[config.mk]
export PLATFORM = ihp-sg13g2
export DESIGN_NAME = matmul_seq_engine
export DESIGN_NICKNAME = d
export VERILOG_FILES = /design/src/rtl/matmul_pkg.sv /design/src/rtl/matmul_mac.sv /design/src/rtl/matmul_seq_engine.sv
export SDC_FILE = /design/constraint.sdc
export NUM_CORES = 2
export LEC_CHECK = 0
export ABC_AREA = 1
export BUFFER_PORTS_ARGS = -buffer_cell sg13g2_buf_1
export CAP_MARGIN = 20
export CORE_MARGIN = 22
export CORE_UTILIZATION = 50
export CTS_CLUSTER_SIZE = 6
export DETAILED_ROUTE_END_ITERATION = 7
export PLACE_DENSITY_LB_ADDON = 0.05
export SKIP_LAST_GASP = 1
export SLEW_MARGIN = 20
export SYNTH_ARGS = -nofsm -noshare
export SYNTH_HDL_FRONTEND = slang
export SYNTH_SLANG_ARGS = --single-unit
[constraint.sdc]
create_clock -name clk_i -period 7.1 [get_ports clk_i]
set_input_delay 0 -clock clk_i [delete_from_list [all_inputs] [get_ports clk_i]]
set_output_delay 0 -clock clk_i [all_outputs]
set_load 0.02 [all_outputs]
[src/rtl/matmul_pkg.sv]
// matmul_pkg: shared types and sizes for the matmul accelerator datapath.
//   DATA_WIDTH / BUS_WIDTH : operand and result element widths
//   MAX_DIM                : largest supported matrix dimension
//   DIM_W                  : width of runtime dimension inputs (holds 0..MAX_DIM)
//   IDX_W                  : width of an element index (0..MAX_DIM-1)
//   matA/matB/matc         : operand and result matrices, [row][col]
//   ovf_vec_t              : per-element overflow flags, bit i*MAX_DIM+j
package matmul_pkg;
  localparam int DATA_WIDTH = 16;
  localparam int BUS_WIDTH  = 32;
  localparam int MAX_DIM    = BUS_WIDTH / DATA_WIDTH;
  localparam int DIM_W      = $clog2(MAX_DIM) + 1;
  localparam int IDX_W      = (MAX_DIM > 1) ? $clog2(MAX_DIM) : 1;

  typedef logic [MAX_DIM-1:0][MAX_DIM-1:0][DATA_WIDTH-1:0] matA;
  typedef logic [MAX_DIM-1:0][MAX_DIM-1:0][DATA_WIDTH-1:0] matB;
  typedef logic [MAX_DIM-1:0][MAX_DIM-1:0][BUS_WIDTH-1:0]  matc;
  typedef logic [MAX_DIM*MAX_DIM-1:0]                      ovf_vec_t;

  typedef enum logic [1:0] {IDLE, LOAD, CALC, DONE} matmul_state_t;

  function automatic logic dimOk(input logic [DIM_W-1:0] d);
    return (d != '0) && (d <= DIM_W'(MAX_DIM));
  endfunction
endpackage

[src/rtl/matmul_mac.sv]
// matmul_mac: combinational signed multiply-accumulate.
//   a, b    : signed operands (DATA_WIDTH)
//   acc_in  : running accumulator (BUS_WIDTH)
//   acc_out : acc_in + a*b, wrapping modulo 2^BUS_WIDTH
//   ovf     : signed add overflow, or product did not fit BUS_WIDTH
module matmul_mac
  import matmul_pkg::*;
#(
  parameter int DW = DATA_WIDTH,
  parameter int BW = BUS_WIDTH
) (
  input  logic [DW-1:0] a,
  input  logic [DW-1:0] b,
  input  logic [BW-1:0] acc_in,
  output logic [BW-1:0] acc_out,
  output logic          ovf
);
  localparam int PW = 2 * DW;

  logic signed [PW-1:0] prod;
  logic [BW-1:0]        prodExt;
  logic                 truncLoss;

  assign prod = $signed(a) * $signed(b);

  generate
    if (BW >= PW) begin : gExt
      assign prodExt   = BW'(prod);
      assign truncLoss = 1'b0;
    end else begin : gTrunc
      // Truncation loses significance when the kept bits no longer
      // sign-extend back to the full product.
      assign prodExt   = prod[BW-1:0];
      assign truncLoss = (PW'($signed(prodExt)) != prod);
    end
  endgenerate

  assign acc_out = acc_in + prodExt;
  assign ovf     = ((acc_in[BW-1] == prodExt[BW-1]) && (acc_out[BW-1] != acc_in[BW-1]))
                 || truncLoss;
endmodule

[src/rtl/matmul_seq_engine.sv]
// matmul_seq_engine: sequential C = A*B (+ C_in) with one shared MAC.
//   clk_i, rst_ni            : clock, async active-low reset
//   start_i, bias_mode_i     : start request (IDLE only), add C_in when set
//   dim_n_i/dim_k_i/dim_m_i  : runtime N, K, M (1..MAX_DIM legal)
//   mat_a_i/mat_b_i/mat_c_i  : operands and bias, latched on accepted start
//   busy_o                   : high in LOAD and CALC
//   done_o                   : single-cycle completion pulse
//   err_o                    : illegal dimension on the last accepted start
//   res_o, ovf_o             : result matrix and per-element sticky overflow
module matmul_seq_engine
  import matmul_pkg::*;
(
  input  logic             clk_i,
  input  logic             rst_ni,
  input  logic             start_i,
  input  logic             bias_mode_i,
  input  logic [DIM_W-1:0] dim_n_i,
  input  logic [DIM_W-1:0] dim_k_i,
  input  logic [DIM_W-1:0] dim_m_i,
  input  matA              mat_a_i,
  input  matB              mat_b_i,
  input  matc              mat_c_i,
  output logic             busy_o,
  output logic             done_o,
  output logic             err_o,
  output matc              res_o,
  output ovf_vec_t         ovf_o
);
  matmul_state_t state, stateNxt;

  matA              aReg;
  matB              bReg;
  matc              cReg;
  logic             biasReg;
  logic [DIM_W-1:0] nReg, kReg, mReg;
  logic [IDX_W-1:0] iCnt, jCnt, kCnt, iNxt, jNxt;
  logic [BUS_WIDTH-1:0] acc, accNxt, biasNxt;
  logic             ovfRun, macOvf;
  logic             lastK, lastJ, lastI, dimsOk;
  matc              resReg;
  logic [MAX_DIM-1:0][MAX_DIM-1:0] ovfMat;  // flattens to bit i*MAX_DIM+j
  logic             errReg;

  assign dimsOk = dimOk(nReg) && dimOk(kReg) && dimOk(mReg);
  assign lastK  = ({1'b0, kCnt} == kReg - 1'b1);
  assign lastJ  = ({1'b0, jCnt} == mReg - 1'b1);
  assign lastI  = ({1'b0, iCnt} == nReg - 1'b1);

  assign jNxt    = lastJ ? '0 : jCnt + 1'b1;
  assign iNxt    = lastJ ? iCnt + 1'b1 : iCnt;
  // Only consumed when another element follows, so indices are in range.
  assign biasNxt = biasReg ? cReg[iNxt][jNxt] : '0;

  matmul_mac uMac (
    .a      (aReg[iCnt][kCnt]),
    .b      (bReg[kCnt][jCnt]),
    .acc_in (acc),
    .acc_out(accNxt),
    .ovf    (macOvf)
  );

  always_ff @(posedge clk_i or negedge rst_ni) begin
    if (!rst_ni) state <= IDLE;
    else         state <= stateNxt;
  end

  always_comb begin
    stateNxt = state;
    busy_o   = 1'b0;
    done_o   = 1'b0;
    case (state)
      IDLE: if (start_i) stateNxt = LOAD;
      LOAD: begin
        busy_o   = 1'b1;
        stateNxt = dimsOk ? CALC : DONE;
      end
      CALC: begin
        busy_o = 1'b1;
        if (lastK && lastJ && lastI) stateNxt = DONE;
      end
      DONE: begin
        done_o   = 1'b1;
        stateNxt = IDLE;
      end
      default: stateNxt = IDLE;
    endcase
  end

  always_ff @(posedge clk_i or negedge rst_ni) begin
    if (!rst_ni) begin
      aReg    <= '0;
      bReg    <= '0;
      cReg    <= '0;
      biasReg <= 1'b0;
      nReg    <= '0;
      kReg    <= '0;
      mReg    <= '0;
      iCnt    <= '0;
      jCnt    <= '0;
      kCnt    <= '0;
      acc     <= '0;
      ovfRun  <= 1'b0;
      resReg  <= '0;
      ovfMat  <= '0;
      errReg  <= 1'b0;
    end else begin
      case (state)
        IDLE: if (start_i) begin
          aReg    <= mat_a_i;
          bReg    <= mat_b_i;
          cReg    <= mat_c_i;
          biasReg <= bias_mode_i;
          nReg    <= dim_n_i;
          kReg    <= dim_k_i;
          mReg    <= dim_m_i;
          resReg  <= '0;
          ovfMat  <= '0;
          errReg  <= 1'b0;
        end
        LOAD: begin
          if (!dimsOk) errReg <= 1'b1;
          else begin
            iCnt   <= '0;
            jCnt   <= '0;
            kCnt   <= '0;
            acc    <= biasReg ? cReg[0][0] : '0;
            ovfRun <= 1'b0;
          end
        end
        CALC: begin
          if (lastK) begin
            resReg[iCnt][jCnt] <= accNxt;
            ovfMat[iCnt][jCnt] <= ovfRun | macOvf;
            kCnt   <= '0;
            jCnt   <= jNxt;
            iCnt   <= iNxt;
            acc    <= biasNxt;
            ovfRun <= 1'b0;
          end else begin
            kCnt   <= kCnt + 1'b1;
            acc    <= accNxt;
            ovfRun <= ovfRun | macOvf;
          end
        end
        default: ;
      endcase
    end
  end

  assign res_o = resReg;
  assign ovf_o = ovfMat;
  assign err_o = errReg;
endmodule

**Word level (Yosys, flattened, before mapping)**

Index checks and enable logic that the tools add are counted.

- Order comparisons: 10
- Add/subtract/negate cells: 7
- Mux-type cells: 53
- Shifts and indexed selects: 0
- Div/mod/pow operators: 0
- Multipliers: 1
- Reduce and logical (&&, ||, !) cells: 24
- Bitwise operators: 1
- Equality and inequality tests: 13

Operator list:

| cell | number |
|---|---|
| 32-bit two-way mux | 11 |
| 128-bit two-way mux | 2 |
| 128-bit one-hot mux with 2 select lines | 1 |
| 64-bit two-way mux | 3 |
| 128-bit bitwise mux | 1 |
| 64-bit demux with 1-bit select | 1 |
| 16-bit two-way mux | 4 |
| 32-bit one-hot mux with 2 select lines | 1 |
| 32-bit adder | 1 |
| 32-bit demux with 1-bit select | 1 |
| 16-bit by 16-bit multiplier with 32-bit output | 1 |
| 1-bit two-way mux | 13 |
| 2-bit nonzero test | 6 |
| 1-bit logical AND | 10 |
| 1-bit by 2-bit less-than comparator with 1-bit output, second input constant | 5 |
| 2-bit inequality test, second input constant | 5 |
| 1-bit one-hot mux with 2 select lines | 5 |
| 3-bit AND reduction | 3 |
| 4-bit two-way mux | 2 |
| 2-bit one-hot mux with 4 select lines | 1 |
| 4-bit one-hot mux with 2 select lines | 1 |
| 1-bit by 2-bit equality test with 1-bit output | 3 |
| 2-bit less-or-equal comparator, second input constant | 3 |
| 2-bit two-way mux | 3 |
| 14 further kinds | 22 |

- Bits in latches: 0
- Register bits: 434
- Bits in read-only memories: 0
- Word-level logic and storage cells: 138
- Memory bits (writable): 0
- Memories: 0

**Depth between registers and ports, before layout**

- Depth in word-level cells: 12
- Gate-level depth with buffers: 68
- Depth with buffers taken out: 65

**By module**

A second synthesis with hierarchy kept.

- Cells, all modules: 4326
- Area, all modules: 59146.5 sq um

By module, submodules not included:

| module | cells each | times used | sequential area each (sq um) | area an instance (sq um) |
|---|---|---|---|---|
| matmul_seq_engine | 2012 | 1 | 21261.1 | 36439.8 |
| matmul_mac | 2314 | 1 | 0.0 | 22706.6 |

**Worst setup path before layout**

OpenSTA, ideal clock, no wires.

- Kind: register to register
- From: reg kCnt
- To: reg acc[31]
- Arrival: 4.643 ns
- Cell stages (with the launch flop): 49
- Period minus slack after synthesis: 4.765 ns
- Data required time: 6.978 ns
- Slack: 2.335 ns
- Path through: dfrbpq_1 > buf_16 > buf_16 > buf_16 > buf_16 > buf_16 > buf_16 > o21ai_1 > nand2_1 > buf_4 > nor2_2 > xor2_1 > xnor2_1 > xor2_1 > xnor2_1 > xor2_1 > xor2_1 > xor2_1 > (+13 left out) > nand2_2 > nand3_1 > nand2_2 > nand3_1 > nand2_2 > nand2_2 > nand2_2 > nand3_1 > buf_4 > nand2_2 > nand3_1 > nand2_2 > nand2_2 > nand2_2 > nand2_2 > xor2_1 > nand2_2 > a21oi_2

- Cells in the longest elaborated chain, start to end: 8
- Elaborated cells between the ends (all ways): 11

RTL lines:

| what | line | source |
|---|---|---|
| start: declaration | matmul_seq_engine.sv:36 | `logic [IDX_W-1:0] iCnt, jCnt, kCnt, iNxt, jNxt;` |
| start signal: assignment | matmul_seq_engine.sv:140 | `kCnt <= kCnt + 1'b1;` |
| 32-bit two-way mux (not written as such) (2 in series) | matmul_seq_engine.sv:56 | `.b (bReg[kCnt][jCnt]),` |
| 16-bit two-way mux (not written as such) (2 in series) | matmul_seq_engine.sv:56 |  |
| 16-bit by 16-bit multiplier with 32-bit output | matmul_mac.sv:24 | `assign prod = $signed(a) * $signed(b);` |
| 32-bit adder | matmul_mac.sv:38 | `assign acc_out = acc_in + prodExt;` |
| 32-bit two-way mux * | matmul_seq_engine.sv:131 | `if (lastK) begin` |
| 32-bit one-hot mux with 2 select lines * | matmul_seq_engine.sv:107 | `case (state)` |
| end signal: assignment | matmul_seq_engine.sv:126 | `acc <= biasReg ? cReg[0][0] : '0;` |
| end signal: assignment | matmul_seq_engine.sv:137 | `acc <= biasNxt;` |
| end signal: assignment | matmul_seq_engine.sv:141 | `acc <= accNxt;` |
| end: declaration | matmul_seq_engine.sv:37 | `logic [BUS_WIDTH-1:0] acc, accNxt, biasNxt;` |

Every way passes the cells marked *; elsewhere a longest branch is shown, timed or not. The select of a mux whose other input is x is not followed.
A chain may end at the register's enable or synchronous reset.

**Worst setup path in the final report**

- From: reg iCnt
- To: reg acc[31]

- Cells in the longest elaborated chain, start to end: 9
- Elaborated cells between the ends (all ways): 15

RTL lines:

| what | line | source |
|---|---|---|
| start: declaration | matmul_seq_engine.sv:36 |  |
| start signal: assignment | matmul_seq_engine.sv:136 | `iCnt <= iNxt;` |
| parallel branches: the longest is 7 deep, another holds 16-bit by 16-bit multiplier with 32-bit output | - |  |
| 32-bit two-way mux * | matmul_seq_engine.sv:131 |  |
| 32-bit one-hot mux with 2 select lines * | matmul_seq_engine.sv:107 |  |

Every way passes the cells marked *. The select of a mux whose other input is x is not followed.

==> metrics.log <==
[metrics] delay of the slowest cell on the worst path: 350 ps
[metrics] largest delay contributor family on the critical path: simple AND/OR/NAND/NOR gates
[metrics] core region area: 116000 sq um
[metrics] ANT cells: 0
[metrics] clock net sink count: 434
[metrics] final clock period utilization by the worst path: 86.4%
[metrics] worst-skew pair later-pin latency: 360 ps
[metrics] transition time at the pin with the least slew margin: 604 ps
[metrics] total track usage: 11.8%
[metrics] Clk Tree Root Cell: buf_16
[metrics] Port-buffer cells: 400
[metrics] TritonCTS clock tree: done
[metrics] via count of the first global-routing pass: 29400
[metrics] relative slew slack: 75.9%
[metrics] Net Count, Synth: 4432
[metrics] antenna violations before repair: 0
[metrics] number of rows created at floorplan: 90
[metrics] number of max-cap violations: 0
[metrics] post-synthesis register bit count: 434
[metrics] result of the run: finished with violations
[metrics] cell area after synthesis: 58400 sq um
[metrics] mean number of vias per cell: 5.74
[metrics] number of buffers created by CTS: 90
[metrics] clock period minus worst slack: 6130 ps
[metrics] global-route wire length before repair: 207000 um
[metrics] number of failing hold endpoints at the final stage: 0
[metrics] routability cong.: 0.534
[metrics] pin count of the biggest net entering global routing: 17
[metrics] number of slew-limit violations in the final report: 0
[metrics] residual antenna-violating net count after detailed routing: 0
[metrics] pins over their fanout limit: 1
[metrics] Worst Clk Skew: 37.6 ps
[metrics] First DRT Iteration DRCs: 1558
[metrics] critical path class: reg2reg
[metrics] total die area: 149000 sq um
[metrics] number of detailed-route iterations in the first pass: 4
[metrics] reg-to-reg startpoint: iCnt$_DFFE_PN0P_
[metrics] CTS HTree Levels: 4
[metrics] DRC violations left: 0
[metrics] top achievable clock speed: 163 MHz
[metrics] Final Net Count: 5251
[metrics] Avg Synthesized Cell Area: 14.0 sq um
[metrics] number of synthesis warnings: 1
[metrics] initial standard-cell utilization of the core: 50.3%
[metrics] final setup violation count: 0
[metrics] startpoint of the worst setup timing path: iCnt$_DFFE_PN0P_
[metrics] io pins: 401
[metrics] tapcells inserted: 0
[metrics] layout cell share with drive strength beyond 1: 5.99%
[metrics] area growth from synthesis to final layout: 19.0%
[metrics] Crit path arrival time: 6340 ps
[metrics] maximum clock path buffer count: 3
[metrics] category of the worst setup path launch point: flop
[metrics] synth top area cells: dfrbpq_1 (36%), nand2_1 (8.4%), xor2_1 (8.2%), mux2_1 (6.4%), xnor2_1 (5.2%)
[metrics] leading post-synthesis cells by instance count: nand2_1 (673), dfrbpq_1 (434), nor2_1 (399)
[metrics] share of the yosys chip area belonging to registers: 36.4%
[metrics] total via count after detailed routing: 28600
[metrics] sum of net half-perimeters after detailed placement: 110000 um
[metrics] number of distinct library cells after synthesis: 34
[metrics] Die Y: 386 um
[metrics] Setup crit end kind: flop
[metrics] most frequent cell after synthesis: nand2_1
[metrics] violations in the final reports: max-fanout violations
[metrics] die extent in x: 386 um
[metrics] number of setup buffers added after CTS: 0
[metrics] Hold/Removal Path Class: in2async
[metrics] Slowest-stage cell, CP: xor2_1
[metrics] Routed WL per cell: 27.2 um
[metrics] largest fanout on the critical path: 8
[metrics] Congestion Overflow GR: 0
[metrics] Bufs and invs on worst path: 9
[metrics] worst hold-check slack: 105 ps
[metrics] clock slew seen by the registers of the worst setup and hold paths: 20 ps
[metrics] setup tns final: 0 ps
[metrics] cell type with the largest total area after synthesis: dfrbpq_1
[metrics] instance count of the mapped netlist: 4166
[metrics] setup repair after global routing missed its margin: no
[metrics] Synth top area share: 36.4%
[metrics] WP data required: 7310 ps
[metrics] dominant register cell in the synthesized netlist: dfrbpq_1
[metrics] WL final: 136000 um
## state kept, by name (all words and copies together), names as in the netlist, 2 cells and up
register,flops
ovf_o,4
acc,32
cReg,128
kReg,2
aReg,64
bReg,64
nReg,2
state,2
res_o,128
mReg,2
## path summary, 6_finish.rpt
check,endpoint,slack [ps],depth (start not counted)
worst max-delay path,acc[31]$_DFFE_PN0P_,970,46
worst min-delay path,cReg[100]$_DFFE_PN0P_,100,2
worst max register to register,acc[31]$_DFFE_PN0P_,970,46
worst min register to register,res_o[89]$_DFFE_PN0P_,280,2
max in group asynchronous,res_o[109]$_DFFE_PN0P_,5160,9
min in group clk_i,err_o$_DFFE_PN0P_,130,4
## kinds of logic (layout without fill, tap and decap cells)
kind of cell    count (synthesis)  count (layout)  share of synthesized area [%]
xor+xnor                      539             539                           13.4
mux                           206             206                           6.40
buf+inv                       576            1401                           7.83
flops                         434             434                           36.4
simple gates                 1729            1729                           24.2
compound gates                682             682                           11.8
## per-layer routing
layer / wire length, um / vias up / track usage (%)
Metal1: - / 15300 / -
Metal2: 73400 / 12800 / 29.6
Metal3: 58600 / 442 / 18.6
Metal4: 3550 / 6 / 0.300
Metal5: 243 / - / 0.0456
## per-stage QoR
step           utilization (%)  instances  area [sq um]  setup WS (ps)
6_report                  59.9       4991         69500            966
5_1_grt                   59.9       4991         69500            286
4_1_cts                   59.9       4991         69500            892
3_5_place_dp              52.4       4630         60800            916
3_3_place_gp              52.4       4630         60800            997
2_1_floorplan                -       4166         58400           2340
## placed cells by master (no fill, tap or decap), types with 99 or more instances in the layout
cell | Yosys | routed
a21o_1 | 99 | 99
a21oi_1 | 215 | 215
and2_1 | 117 | 117
buf_1 | 131 | 687
dfrbpq_1 | 434 | 434
dlygate4sd3_1 | 0 | 263
inv_1 | 340 | 340
mux2_1 | 206 | 206
nand2_1 | 673 | 673
nand2_2 | 121 | 121
nand3_1 | 191 | 191
nor2_1 | 399 | 399
o21ai_1 | 273 | 273
xnor2_1 | 209 | 209
xor2_1 | 330 | 330
## area by class of cell
| type | count | area [sq um] |
|---|---|---|
| repair buffers | 951 | 9290 |
| fillers | 6168 | 46600 |
| multi-input cells | 3156 | 32600 |
| clock buffers | 97 | 4400 |
| clock inverters | 1 | 10.9 |
| inverters | 352 | 1980 |
| flip-flops and latches | 434 | 21300 |
## repair_timing
action / 4_1_cts / 5_1_grt
hold buffers: 263 / 0
endpoints found under the hold margin: 263 / 0
gates resized for setup: 0 / 0
## worst register-to-register path: cells and delay by family, from the launching register on
kind / cells / stage delay, ps
xor+xnor: 11 / 1970
buf+inv: 9 / 1420
compound gates: 4 / 310
simple gates: 22 / 2010
flops: 1 / 310
Power is not shown: default switching activity piles up to over one toggle a cycle in this logic, so the estimate is an artifact.
